==> src/rtl/cursor_move_ctrl_if.sv <==
// Bundle between the direction-button front end and the board-position register.
// Latency: none, wires only.
// Backpressure: none; the position register takes the move strobes as they come.
//
// Signals:
//   btn_n      raw active-low buttons (bit0 up, bit1 down, bit2 left, bit3 right)
//   enable     moves accepted only while high
//   i_actual   committed row from the position register
//   j_actual   committed column from the position register
//   i_next     proposed row
//   j_next     proposed column
//   move_pulse one-cycle strobe marking a new proposal
//   blocked    one-cycle strobe marking a move refused at a board edge
// The master drives the buttons and the committed position. The slave is the cursor
// controller.
interface cursor_move_ctrl_if;
    logic [3:0] btn_n;
    logic       enable;
    logic [2:0] i_actual;
    logic [2:0] j_actual;
    logic [2:0] i_next;
    logic [2:0] j_next;
    logic       move_pulse;
    logic       blocked;

    modport master (
        output btn_n, enable, i_actual, j_actual,
        input  i_next, j_next, move_pulse, blocked
    );

    modport slave (
        input  btn_n, enable, i_actual, j_actual,
        output i_next, j_next, move_pulse, blocked
    );
endinterface

==> src/rtl/cursor_move_ctrl.sv <==
// Cursor move controller: sync + debounce four buttons, one move per press plus auto-repeat.
// Latency: a move appears DEBOUNCE_CYCLES+2 posedges after btn_n falls. Outputs are registered.
// Backpressure: none; the position register must commit i_next/j_next on the negedge after move_pulse.
//
// Ports:
//   clk        system clock, posedge
//   rst        asynchronous active-low reset
//   bus.slave  button inputs, enable, and committed position in
//              proposed position and strobes out
module cursor_move_ctrl #(
    parameter int ROWS            = 8,
    parameter int COLS            = 8,
    parameter int DEBOUNCE_CYCLES = 500000,
    parameter int REPEAT_DELAY    = 25000000,
    parameter int REPEAT_PERIOD   = 10000000,
    parameter int WRAP            = 1
) (
    input  logic               clk,
    input  logic               rst,
    cursor_move_ctrl_if.slave  bus
);
    typedef enum logic [1:0] {IDLE, QUALIFY, HELD, RELEASE} state_t;

    localparam logic [31:0] DEB_LAST = 32'(DEBOUNCE_CYCLES - 1);
    localparam logic [31:0] RD_LAST  = 32'(REPEAT_DELAY - 1);
    localparam logic [31:0] RP_LAST  = 32'(REPEAT_PERIOD - 1);
    localparam logic [2:0]  I_MAX    = 3'(ROWS - 1);
    localparam logic [2:0]  J_MAX    = 3'(COLS - 1);

    logic [3:0]  sync1;
    logic [3:0]  sync2;
    logic [3:0]  btn;
    state_t      state;
    logic [31:0] cnt;
    logic [3:0]  dir;
    logic        rep;        // set once the first auto-repeat has fired
    logic        fire;
    logic        attempt;
    logic [2:0]  i_mv;
    logic [2:0]  j_mv;
    logic        edge_hit;

    assign btn = ~sync2;

    // A move fires on the last qualify cycle, and in HELD on the repeat schedule.
    always_comb begin
        fire = 1'b0;
        case (state)
            QUALIFY: fire = (btn == dir) && (cnt == DEB_LAST);
            HELD:    fire = (btn == dir) && (REPEAT_DELAY != 0) &&
                            (rep ? (cnt == RP_LAST) : (cnt == RD_LAST));
            default: fire = 1'b0;
        endcase
    end

    // A fired move is dropped silently when disabled or when dir holds several buttons.
    assign attempt = fire && bus.enable && $onehot(dir);

    // Neighbour cell from the committed position. edge_hit only rises in clamp mode.
    always_comb begin
        i_mv     = bus.i_actual;
        j_mv     = bus.j_actual;
        edge_hit = 1'b0;
        case (dir)
            4'b0001: begin
                if (bus.i_actual == 3'd0) begin
                    if (WRAP != 0) i_mv = I_MAX;
                    else           edge_hit = 1'b1;
                end else begin
                    i_mv = bus.i_actual - 3'd1;
                end
            end
            4'b0010: begin
                if (bus.i_actual == I_MAX) begin
                    if (WRAP != 0) i_mv = 3'd0;
                    else           edge_hit = 1'b1;
                end else begin
                    i_mv = bus.i_actual + 3'd1;
                end
            end
            4'b0100: begin
                if (bus.j_actual == 3'd0) begin
                    if (WRAP != 0) j_mv = J_MAX;
                    else           edge_hit = 1'b1;
                end else begin
                    j_mv = bus.j_actual - 3'd1;
                end
            end
            4'b1000: begin
                if (bus.j_actual == J_MAX) begin
                    if (WRAP != 0) j_mv = 3'd0;
                    else           edge_hit = 1'b1;
                end else begin
                    j_mv = bus.j_actual + 3'd1;
                end
            end
            default: ;
        endcase
    end

    always_ff @(posedge clk or negedge rst) begin
        if (!rst) begin
            sync1          <= 4'hF;
            sync2          <= 4'hF;
            state          <= IDLE;
            cnt            <= 32'd0;
            dir            <= 4'd0;
            rep            <= 1'b0;
            bus.i_next     <= 3'd0;
            bus.j_next     <= 3'd0;
            bus.move_pulse <= 1'b0;
            bus.blocked    <= 1'b0;
        end else begin
            sync1 <= bus.btn_n;
            sync2 <= sync1;

            // Track the committed cell so a stale proposal is never re-committed.
            bus.i_next     <= bus.i_actual;
            bus.j_next     <= bus.j_actual;
            bus.move_pulse <= 1'b0;
            bus.blocked    <= 1'b0;
            if (attempt) begin
                if (edge_hit) begin
                    bus.blocked <= 1'b1;
                end else begin
                    bus.i_next     <= i_mv;
                    bus.j_next     <= j_mv;
                    bus.move_pulse <= 1'b1;
                end
            end

            case (state)
                IDLE: begin
                    if (btn != 4'd0) begin
                        dir   <= btn;
                        cnt   <= 32'd0;
                        state <= QUALIFY;
                    end
                end
                QUALIFY: begin
                    if (btn != dir) begin
                        state <= IDLE;
                    end else if (fire) begin
                        cnt   <= 32'd0;
                        rep   <= 1'b0;
                        state <= HELD;
                    end else begin
                        cnt <= cnt + 32'd1;
                    end
                end
                HELD: begin
                    if (btn != dir) begin
                        cnt   <= 32'd0;
                        state <= RELEASE;
                    end else if (REPEAT_DELAY != 0) begin
                        if (fire) begin
                            cnt <= 32'd0;
                            rep <= 1'b1;
                        end else begin
                            cnt <= cnt + 32'd1;
                        end
                    end
                end
                RELEASE: begin
                    // Any activity restarts the release window.
                    if (btn != 4'd0)          cnt   <= 32'd0;
                    else if (cnt == DEB_LAST) state <= IDLE;
                    else                      cnt   <= cnt + 32'd1;
                end
                default: state <= IDLE;
            endcase
        end
    end
endmodule

==> src/flat_wrapper.sv <==
// flat-port wrapper written by rule: the top's interface ports become plain ports
module cursor_move_ctrl_flat 
#(
    parameter int ROWS            = 8,
    parameter int COLS            = 8,
    parameter int DEBOUNCE_CYCLES = 500000,
    parameter int REPEAT_DELAY    = 25000000,
    parameter int REPEAT_PERIOD   = 10000000,
    parameter int WRAP            = 1
)
  (clk, rst, bus_btn_n, bus_enable, bus_i_actual, bus_j_actual, bus_i_next, bus_j_next, bus_move_pulse, bus_blocked);
  cursor_move_ctrl_if bus_i ();
  input  logic clk;
  input  logic rst;
  input wire logic [$bits(bus_i.btn_n)-1:0] bus_btn_n;
  input wire logic [$bits(bus_i.enable)-1:0] bus_enable;
  input wire logic [$bits(bus_i.i_actual)-1:0] bus_i_actual;
  input wire logic [$bits(bus_i.j_actual)-1:0] bus_j_actual;
  output wire logic [$bits(bus_i.i_next)-1:0] bus_i_next;
  output wire logic [$bits(bus_i.j_next)-1:0] bus_j_next;
  output wire logic [$bits(bus_i.move_pulse)-1:0] bus_move_pulse;
  output wire logic [$bits(bus_i.blocked)-1:0] bus_blocked;
  assign bus_i.btn_n = bus_btn_n;
  assign bus_i.enable = bus_enable;
  assign bus_i.i_actual = bus_i_actual;
  assign bus_i.j_actual = bus_j_actual;
  assign bus_i_next = bus_i.i_next;
  assign bus_j_next = bus_i.j_next;
  assign bus_move_pulse = bus_i.move_pulse;
  assign bus_blocked = bus_i.blocked;
  cursor_move_ctrl #(.ROWS(ROWS), .COLS(COLS), .DEBOUNCE_CYCLES(DEBOUNCE_CYCLES), .REPEAT_DELAY(REPEAT_DELAY), .REPEAT_PERIOD(REPEAT_PERIOD), .WRAP(WRAP)) u_core (.clk(clk), .rst(rst), .bus(bus_i));
endmodule
==> config.mk <==
export PLATFORM = ihp-sg13g2
export DESIGN_NAME = cursor_move_ctrl_flat
export DESIGN_NICKNAME = d
export VERILOG_FILES = /design/src/rtl/cursor_move_ctrl_if.sv /design/src/rtl/cursor_move_ctrl.sv /design/src/flat_wrapper.sv
export SDC_FILE = /design/constraint.sdc
export NUM_CORES = 1
export LEC_CHECK = 0
export ABC_AREA = 1
export ABC_CLOCK_PERIOD_IN_PS = 2200
export BUFFER_PORTS_ARGS = -buffer_cell sg13g2_buf_2
export CORE_MARGIN = 25
export CORE_UTILIZATION = 45
export DETAILED_ROUTE_END_ITERATION = 16
export PLACE_DENSITY = 0.71
export SLEW_MARGIN = 10
export SYNTH_ARGS = -nofsm -noshare
export SYNTH_HDL_FRONTEND = slang
export SYNTH_SLANG_ARGS = --single-unit
==> constraint.sdc <==
create_clock -name clk -period 2.2 [get_ports clk]
set_input_delay 0.22 -clock clk [delete_from_list [all_inputs] [get_ports clk]]
set_output_delay 0.22 -clock clk [all_outputs]
set_load 0.03 [all_outputs]
# Word level (Yosys, flattened, before mapping)
# Cells that the tools add are included.
# totals
inputBits	13
elab_cells	86
output_inout_bits	8
reg_bits	54
# classes
eq_ne	25
bitwise_logic	1
addsub	8
n_mux	30
n_reduce_logical	13
# ops
operator	n
$mux W32	6
$pmux W32 S4	1
$add A32 B1 Y32 const B	1
$eq A32 B19 Y1 const B	1
$eq A32 B24 Y1 const B	1
$eq A32 B25 Y1 const B	1
$mux W3	6
$mux W2	6
$pmux W3 S2	2
$ne A2 B1 Y1 const B	5
$reduce_and A5 Y1	2
$pmux W2 S4	1
$add A3 B1 Y3 const B	2
$eq A3 B3 Y1 const B	2
$logic_not A3 Y1	2
$mux W1	6
$ne A2 B2 Y1 const B	3
$sub A3 B1 Y3 const B	2
$add A1 B1 Y2	2
$eq A2 B2 Y1 const B	2
$eq A4 B1 Y1 const B	1
$eq A4 B2 Y1 const B	1
$eq A4 B3 Y1 const B	1
$eq A4 B4 Y1	1
other kinds (15)	19

# Logic depth before layout (Yosys ltp)
# Gate-level depths: netlist of run 1.
# logic_depth
ltp_word	7
depth_mapped	14
ltp_nobuf	13

# Least setup slack after synthesis of run 1
# OpenSTA, ideal clock, no wires.
# synth_timing
path_kind	register to register
startpoint	reg u_core.dir[2]
endpoint	reg u_core.cnt[31]
required_time_ps	2080
setup_time_ps	120
arrival_ps	1171
path_buffers	1
period_less_slack_ps	1291
path_slack_ps	909
stages_incl_launch_ff	13
path_cell_list	dfrbpq_1 xor2_1 nor2_1 nand2_1 nand2_1 nand2_2 nor2_2 buf_4 nand3_1 nor3_2 nand2_2 nand2b_1 nor2b_1
# synth_between
elab_chain_cells	6
elab_cells_between_ends	11
cone_classes	3 x eq/ne; 5 x mux; 3 x reduce/logical
# synth_rtl
item	line_no	text
start: declaration	cursor_move_ctrl.sv:35	logic [3:0] dir;
start signal: assignment	cursor_move_ctrl.sv:135	dir <= btn;
$eq A4 B4 Y1	cursor_move_ctrl.sv:49, cursor_move_ctrl.sv:50	
$logic_and A1 B1 Y1, on equally long branches	cursor_move_ctrl.sv:50, cursor_move_ctrl.sv:49	
$pmux W1 S2	cursor_move_ctrl.sv:48	case (state)
$mux W32	cursor_move_ctrl.sv:143, cursor_move_ctrl.sv:156	
$mux W32, on equally long branches	cursor_move_ctrl.sv:152, cursor_move_ctrl.sv:141	
$pmux W32 S4	cursor_move_ctrl.sv:132	case (state)
end signal: assignment	cursor_move_ctrl.sv:148	cnt <= cnt + 32'd1;
end signal: assignment	cursor_move_ctrl.sv:160	cnt <= cnt + 32'd1;
end signal: assignment	cursor_move_ctrl.sv:168	else cnt <= cnt + 32'd1;
end: declaration	cursor_move_ctrl.sv:34	logic [31:0] cnt;
# Parallel ways exist; a longest one is shown, timed or not. The select of a mux whose other input is x is not followed.
# A chain may end at the register's enable or synchronous reset.

# Worst setup path in the final report of run 1
# layout_timing
startpoint	reg u_core.dir[2]
endpoint	reg u_core.cnt[5]
# Same word-level chain as after synthesis.

==> results by group, run 1 <==
Route
  – WL Metal2: 4754 um
  – Initial DRC count: 186
  – Wire length on Metal3: 4087 um
  – Via count: 2728
  – DR vias/cell: 6.062
  – Post-route DRC: 0
  – Antenna Nets Post-Route: 0
  – Routed wire length: 9299 um
  – First drt pass iteration count: 4
  – Wire per inst: 20.66 um
  – DR WL Metal4: 430 um

Timing
  – Max-fanout violation count: 0
  – Hold_ws: 0.08875 ns
  – Final period utilization: 77.03%
  – FMAX: 0.5901 GHz
  – Setup-failing EPs final: 0
  – Final min period: 1.695 ns
  – Worst slew margin: 90.08%
  – Fin. Hold Viols: 0
  – Final max-slew violation count: 0
  – Clk_skew: 0.004574 ns
  – Post-route setup TNS: 0 ns
  – Worst Max-Slew Pin Slew: 0.2488 ns
  – RSZ-0062 raised after global routing: no

Power and ir drop
  – VDD IR max: 4.610 mV
  – Pwr Total: 2.279 mW
  – P_leak: 409.0 nW
  – PwrDens: 380.4 nW/um2

Floorplan
  – Row count: 29
  – # IOs: 21
  – Die ar.: 26200 um2
  – Initial core utilization: 46.14%
  – N_taps: 0
  – Die X: 161.9 um
  – Core area: 12210 um2
  – Die Y: 161.9 um

Worst setup path
  – Crit path from: u_core.dir[2]$_DFFE_PN0P_
  – CP Data Required Time: 2.29 ns
  – Kind of critical path: flop to flop
  – R2R Path End: u_core.cnt[5]$_DFFE_PN0P_
  – RR Startpoint: u_core.dir[2]$_DFFE_PN0P_
  – R2R setup slack: 0.51 ns
  – Startpoint Class: flop
  – Crit. End Element: flop
  – Worst r2r path cells: 11
  – CP Max Fanout: 8
  – Critical path arrival: 1.79 ns
  – Critical path endpoint: u_core.cnt[5]$_DFFE_PN0P_

Clocking
  – Clk Latency, worst-skew pair: 0.23 ns
  – Clk slew on worst S/H paths: 0.05 ns
  – Post-cts resize count: 0
  – CTS tree: built
  – TritonCTS Buffers: 9
  – CTS HTree Levels: 3
  – CTS Buffer Depth: 2
  – Number of post-CTS setup repair buffers: 0
  – Clk sink count: 54
  – Root Buffer: buf_4
  – Post-CTS Hold Fix Bufs: 0

Cells and area
  – Layout Nets: 463
  – Post-route insts no fill: 450
  – Ratio of cells with drive above 1 in the final layout: 12.22%
  – Finished Cell Area: 5991 um2
  – Area Overhead vs Synth: 6.379%
  – Commonest non-fill, non-tap cell in the layout: nor2_1
  – Most frequent cells in the layout: 72 x nor2_1, 67 x nand2_1, 62 x inv_1, 54 x dfrbpq_1, 31 x nor3_1
  – ANT cells: 0

Global routing
  – Initial antenna violation count: 0
  – Total GRT Usage: 4.941%
  – Global route total overflow: 0
  – First-pass GRT wire length: 15230 um
  – Largest net degree at the start of global routing: 9
  – Vias in the first global route: 2667

Logic synthesis
  – Post-synthesis sequential area ratio: 46.97%
  – Synthesized flop and latch total: 54
  – Syn Area/Cell: 13.64 um2
  – Syn Std Cell Area: 5632 um2
  – Syn nets: 426
  – Cell variety after synth: 30
  – Synthesis Warnings: 1
  – Syn Inst Count: 413

Placement
  – Placed cells: 439
  – I/O Buffers: 19
  – Placed Area: 5850 um2
  – Post-DP HPWL: 7461 um
  – Placer congestion estimate: 0.4719

Run status
  – Outcome: completed

Job
  – Maxcap violations: 0

Min path
  – Worst Hold Class: primary input to flop
  – Min-delay src: bus_btn_n[0]
sequential cells by signal, summed over array words and instances, names as in the netlist:
name and flops:
u_core.bus.i_next 3, u_core.bus.j_next 3, u_core.bus.move_pulse 1, u_core.cnt 32
u_core.dir 4, u_core.rep 1, u_core.state 2, u_core.sync1 4
u_core.sync2 4
per-layer routing:
metal / up-vias / GRT usage, % / share of wire, %
Metal1: 1435 / - / -
Metal2: 1214 / 12.50 / 51
Metal3: 77 / 7.790 / 44
Metal4: 2 / 0 / 4.6
Metal5: - / 0 / 0.29
final cells by class:
class,count,area [um2]
clock buffers,9,130.6
repair buffers,29,248.6
inverters,63,348.4
flip-flops and latches,54,2645
tie cells,1,7.258
clock inverters,2,10.89
fillers,727,6216
multi-input cells,292,2600
synth_stat cells:
master / number / share of area (%)
buf_4: 1 / 0.26
nand2b_1: 7 / 1.1
nor2_1: 72 / 9.3
a221oi_1: 1 / 0.26
nor2_2: 5 / 0.97
nand3b_1: 2 / 0.45
a21oi_1: 11 / 1.8
and2_1: 2 / 0.32
nand2_1: 67 / 8.6
and3_1: 2 / 0.45
nor2b_2: 1 / 0.23
o21ai_1: 17 / 2.7
nor2b_1: 6 / 0.97
dfrbpq_1: 54 / 47
nand2_2: 10 / 1.9
nand4_1: 9 / 1.7
xor2_1: 3 / 0.77
nor4_1: 5 / 0.97
buf_2: 1 / 0.16
mux2_1: 2 / 0.64
buf_1: 1 / 0.13
nor3_1: 31 / 5.0
nor3_2: 5 / 1.4
xnor2_1: 7 / 1.8
inv_2: 3 / 0.39
tielo: 1 / 0.13
nand3_1: 23 / 3.7
inv_1: 60 / 5.8
a22oi_1: 3 / 0.58
nor4_2: 1 / 0.39
cell families after synthesis:
group	share of synthesized area, %
compound gates	5.346
simple gates	37.60
flops	46.97
other cells	0.1289
buf+inv	6.733
mux	0.6443
xor+xnor	2.577
worst min path at each step:
stage / cells after the start / end / slack, ns
floorplan: 0 / u_core.sync2[0]$_DFF_PN1_ / 0.18
global placement: 0 / u_core.sync2[3]$_DFF_PN1_ / 0.18
detailed placement: 0 / u_core.sync2[0]$_DFF_PN1_ / 0.19
CTS: 2 / u_core.sync1[0]$_DFF_PN1_ / 0.07
global route: 2 / u_core.sync1[1]$_DFF_PN1_ / 0.05
finish: 2 / u_core.sync1[0]$_DFF_PN1_ / 0.09
metrics by stage:
stage | util, % | worst slack [ns]
2_1_floorplan | - | 0.9085
6_report | 49.08 | 0.5054
3_3_place_gp | 47.92 | 0.5856
3_5_place_dp | 47.92 | 0.5165
5_1_grt | 49.08 | 0.3204
4_1_cts | 49.08 | 0.4946
report_power, final:
group          switching (mW)  total [mW]  internal [mW]
Combinational           0.300       0.450          0.150
Clock                   0.200       0.354          0.154
Sequential             0.0439        1.48           1.43
Total                   0.544        2.28           1.73
critical path, stage by stage (launching register included):
cell and delay [ns]:
dfrbpq_1 0.21, xor2_1 0.11, nor2_1 0.10, nand2_1 0.10
nand2_1 0.06, nand2_2 0.07, nor2_2 0.15, buf_1 0.16
inv_1 0.17, nor2_1 0.17, nand2_1 0.11, a221oi_1 0.14
Note: power is estimated with default switching activity, not from simulation.
==> inputs of run 2 (changes only) <==
--- a/config.mk
+++ b/config.mk
@@ -6,12 +6,12 @@
 export NUM_CORES = 1
 export LEC_CHECK = 0
 export ABC_AREA = 1
-export ABC_CLOCK_PERIOD_IN_PS = 2200
+export ABC_CLOCK_PERIOD_IN_PS = 1550
 export BUFFER_PORTS_ARGS = -buffer_cell sg13g2_buf_2
 export CORE_MARGIN = 25
 export CORE_UTILIZATION = 45
 export DETAILED_ROUTE_END_ITERATION = 16
-export PLACE_DENSITY = 0.71
+export PLACE_DENSITY = 0.74
 export SLEW_MARGIN = 10
 export SYNTH_ARGS = -nofsm -noshare
 export SYNTH_HDL_FRONTEND = slang
==> constraint.sdc (replaced) <==
create_clock -name clk -period 1.55 [get_ports clk]
set_input_delay 0.155 -clock clk [delete_from_list [all_inputs] [get_ports clk]]
set_output_delay 0.155 -clock clk [all_outputs]
set_load 0.03 [all_outputs]
==> run 2 against run 1 <==
Compared with the run above: setup slack got worse by 0.42 ns; core utilization increased by 3.8 points; power increased by 49%; non-clock buffer count increased by 41; clock skew increased by 0.0025 ns; hold slack got worse by 0.011 ns; critical path type unchanged; critical endpoint is now u_core.bus.i_next[0]$_DFF_PN0_.
==> results by group, run 2 (same netlist as run 1, synthesis figures left out) <==
Run status
  – Outcome: completed

Clocking
  – Clk slew on worst S/H paths: 0.05 ns
  – CTS Buffer Depth: 2
  – CTS tree: built
  – TritonCTS Buffers: 9
  – Clk Latency, worst-skew pair: 0.23 ns
  – CTS HTree Levels: 3
  – Clk sink count: 54
  – Root Buffer: buf_4

Route
  – Via count: 2902
  – Routed wire length: 10130 um
  – Post-route DRC: 0
  – First drt pass iteration count: 4
  – Initial DRC count: 156
  – DR vias/cell: 5.910
  – Antenna Nets Post-Route: 0
  – Wire per inst: 20.64 um

Cells and area
  – FF+latch area: 2678 um2
  – Post-layout util: 52.90%
  – Ratio of cells with drive above 1 in the final layout: 18.94%
  – Area Overhead vs Synth: 14.66%
  – Commonest non-fill, non-tap cell in the layout: nor2_1
  – Most frequent cells in the layout: 67 x nor2_1, 61 x nand2_1, 60 x inv_1, 42 x buf_1, 36 x dfrbpq_1
  – Area of the multi-input gates: 2662 um2
  – Layout Nets: 504
  – Fill cell count: 703
  – Largest Register: u_core.cnt
  – ANT cells: 0
  – Largest register FFs: 32
  – Post-route insts no fill: 491

Timing
  – Final period utilization: 94.30%
  – Max-fanout violation count: 0
  – Post-route setup TNS: 0 ns
  – Clk_skew: 0.007037 ns
  – Final min period: 1.462 ns
  – Fin. Hold Viols: 0
  – FMAX: 0.6842 GHz
  – Worst Max-Slew Pin Slew: 0.2169 ns
  – RSZ-0062 raised after global routing: yes
  – Worst slew margin: 91.35%
  – Final max-slew violation count: 0
  – Setup-failing EPs final: 0
  – Fin worst setup slack: 0.08835 ns

Floorplan
  – N_taps: 0
  – Row count: 29
  – Core area: 12210 um2
  – # IOs: 21
  – Die ar.: 26200 um2
  – Die X: 161.9 um
  – Die Y: 161.9 um
  – Initial core utilization: 46.14%

Placement
  – Post-DP HPWL: 7857 um
  – Placer congestion estimate: 0.4894
  – I/O Buffers: 19
  – Placed cells: 454
  – Place WS: 0.07910 ns

Power and ir drop
  – P_leak: 387.0 nW
  – Clock power frac: 14.9%
  – Psw: 0.8351 mW
  – Pwr Total: 3.397 mW
  – Cell Int Power: 2.562 mW
  – Sequential share of power: 62.2%
  – Logic pwr share: 22.8%
  – VDD IR max: 6.433 mV
  – PwrDens: 526.1 nW/um2
  – Sw frac: 24.58%

Worst setup path
  – Startpoint Class: flop
  – Worst r2r path cells: 12
  – Critical path, cell by cell: inv_1 > nand2b_1 > inv_1 > a22oi_1 > nor2b_1 > nand3_1 > nand2_2 > nand2_2 > nor2b_2 > buf_1 > nand2_2 > xnor2_1
  – R2R setup slack: 0.09 ns
  – Critical path endpoint: u_core.bus.i_next[0]$_DFF_PN0_
  – R2R Path End: u_core.bus.i_next[0]$_DFF_PN0_
  – CP Data Required Time: 1.66 ns
  – Critical path arrival: 1.57 ns
  – Peak per-stage delay on the critical path: 0.21 ns
  – Kind of critical path: flop to flop
  – Crit. End Element: flop
  – Crit path from: u_core.cnt[21]$_DFFE_PN0P_
  – Cell repeated most along the worst path: nand2_2
  – CP Max Fanout: 5
  – RR Startpoint: u_core.cnt[21]$_DFFE_PN0P_
  – Slowest CP cell: dfrbpq_1

Global routing
  – Vias in the first global route: 2813
  – Total GRT Usage: 5.232%
  – Initial antenna violation count: 0
  – Largest net degree at the start of global routing: 9
  – First-pass GRT wire length: 16110 um
  – Global route total overflow: 0

Job
  – Maxcap violations: 0

Min path
  – Worst Hold Class: primary input to flop
## run 2: cell count changes in the layout (fill, tap and decap cells not counted), moves of 4 or more
| cell | delta |
|---|---|
| nor2_1 | -5 |
| nand2_2 | +6 |
| dfrbpq_2 | +18 |
| nand2_1 | -6 |
| dlygate4sd3_1 | +4 |
| nor2_2 | +5 |
| dfrbpq_1 | -18 |
| buf_1 | +34 |
## run 2: critical path, delay by kind of cell, from the launching register on
kind            cells  cell delay (ns)
flops               1             0.21
buf+inv             3             0.26
simple gates        7             0.68
compound gates      1             0.11
xor+xnor            1             0.09
## run 2: cell type report
cell class / instances / share of cell area, %
inverters: 63 / 5.451
flip-flops and latches: 54 / 41.47
multi-input cells: 292 / 41.22
clock buffers: 9 / 2.023
repair buffers: 70 / 9.553
clock inverters: 2 / 0.1686
tie cells: 1 / 0.1124
## run 2: power groups by stage
stage / logic, mW / clock network [mW] / registers [mW]
detailed placement: 0.709 / 0 / 2.12
finish: 0.776 / 0.508 / 2.11
CTS: 0.718 / 0.530 / 2.10
global placement: 0.690 / 0 / 2.11
global route: 0.876 / 0.581 / 2.12
floorplan: 0.485 / 0 / 2.11
## run 2: metal layers
metal   track usage (%)  share of wire (%)  wire length, um
Metal5                0               0.19               19
Metal2            13.49                 54             5436
Metal4           0.1383                5.7              581
Metal3            7.950                 40             4095
## run 2: how the worst min path moves through the flow
| stage | cells past startpoint | slack (ns) | end | start |
|---|---|---|---|---|
| global route | 3 | 0.06 | u_core.bus.j_next[2]$_DFF_PN0_ | bus_j_actual[2] |
| floorplan | 0 | 0.18 | u_core.sync2[0]$_DFF_PN1_ | u_core.sync1[0]$_DFF_PN1_ |
| finish | 3 | 0.08 | u_core.bus.j_next[2]$_DFF_PN0_ | bus_j_actual[2] |
| global placement | 0 | 0.18 | u_core.sync2[0]$_DFF_PN1_ | u_core.sync1[0]$_DFF_PN1_ |
| CTS | 2 | 0.01 | u_core.sync1[3]$_DFF_PN1_ | bus_btn_n[3] |
| detailed placement | 0 | 0.19 | u_core.sync2[1]$_DFF_PN1_ | u_core.sync1[1]$_DFF_PN1_ |
## run 2: timing repair
item                                    CTS  global route
resized for setup                         0            37
endpoints found under the setup margin    0            33
setup buffers                             0            22
hold buffers                              0             4
hold endpoints to repair                  0             4
## run 2: through the flow
step / hold WS, ns / instance area, um2
floorplan: 0.1836 / 5632
global placement: 0.1847 / 5977
detailed placement: 0.1880 / 5977
CTS: 0.01077 / 6118
global route: 0.05553 / 6457
finish: 0.07735 / 6457
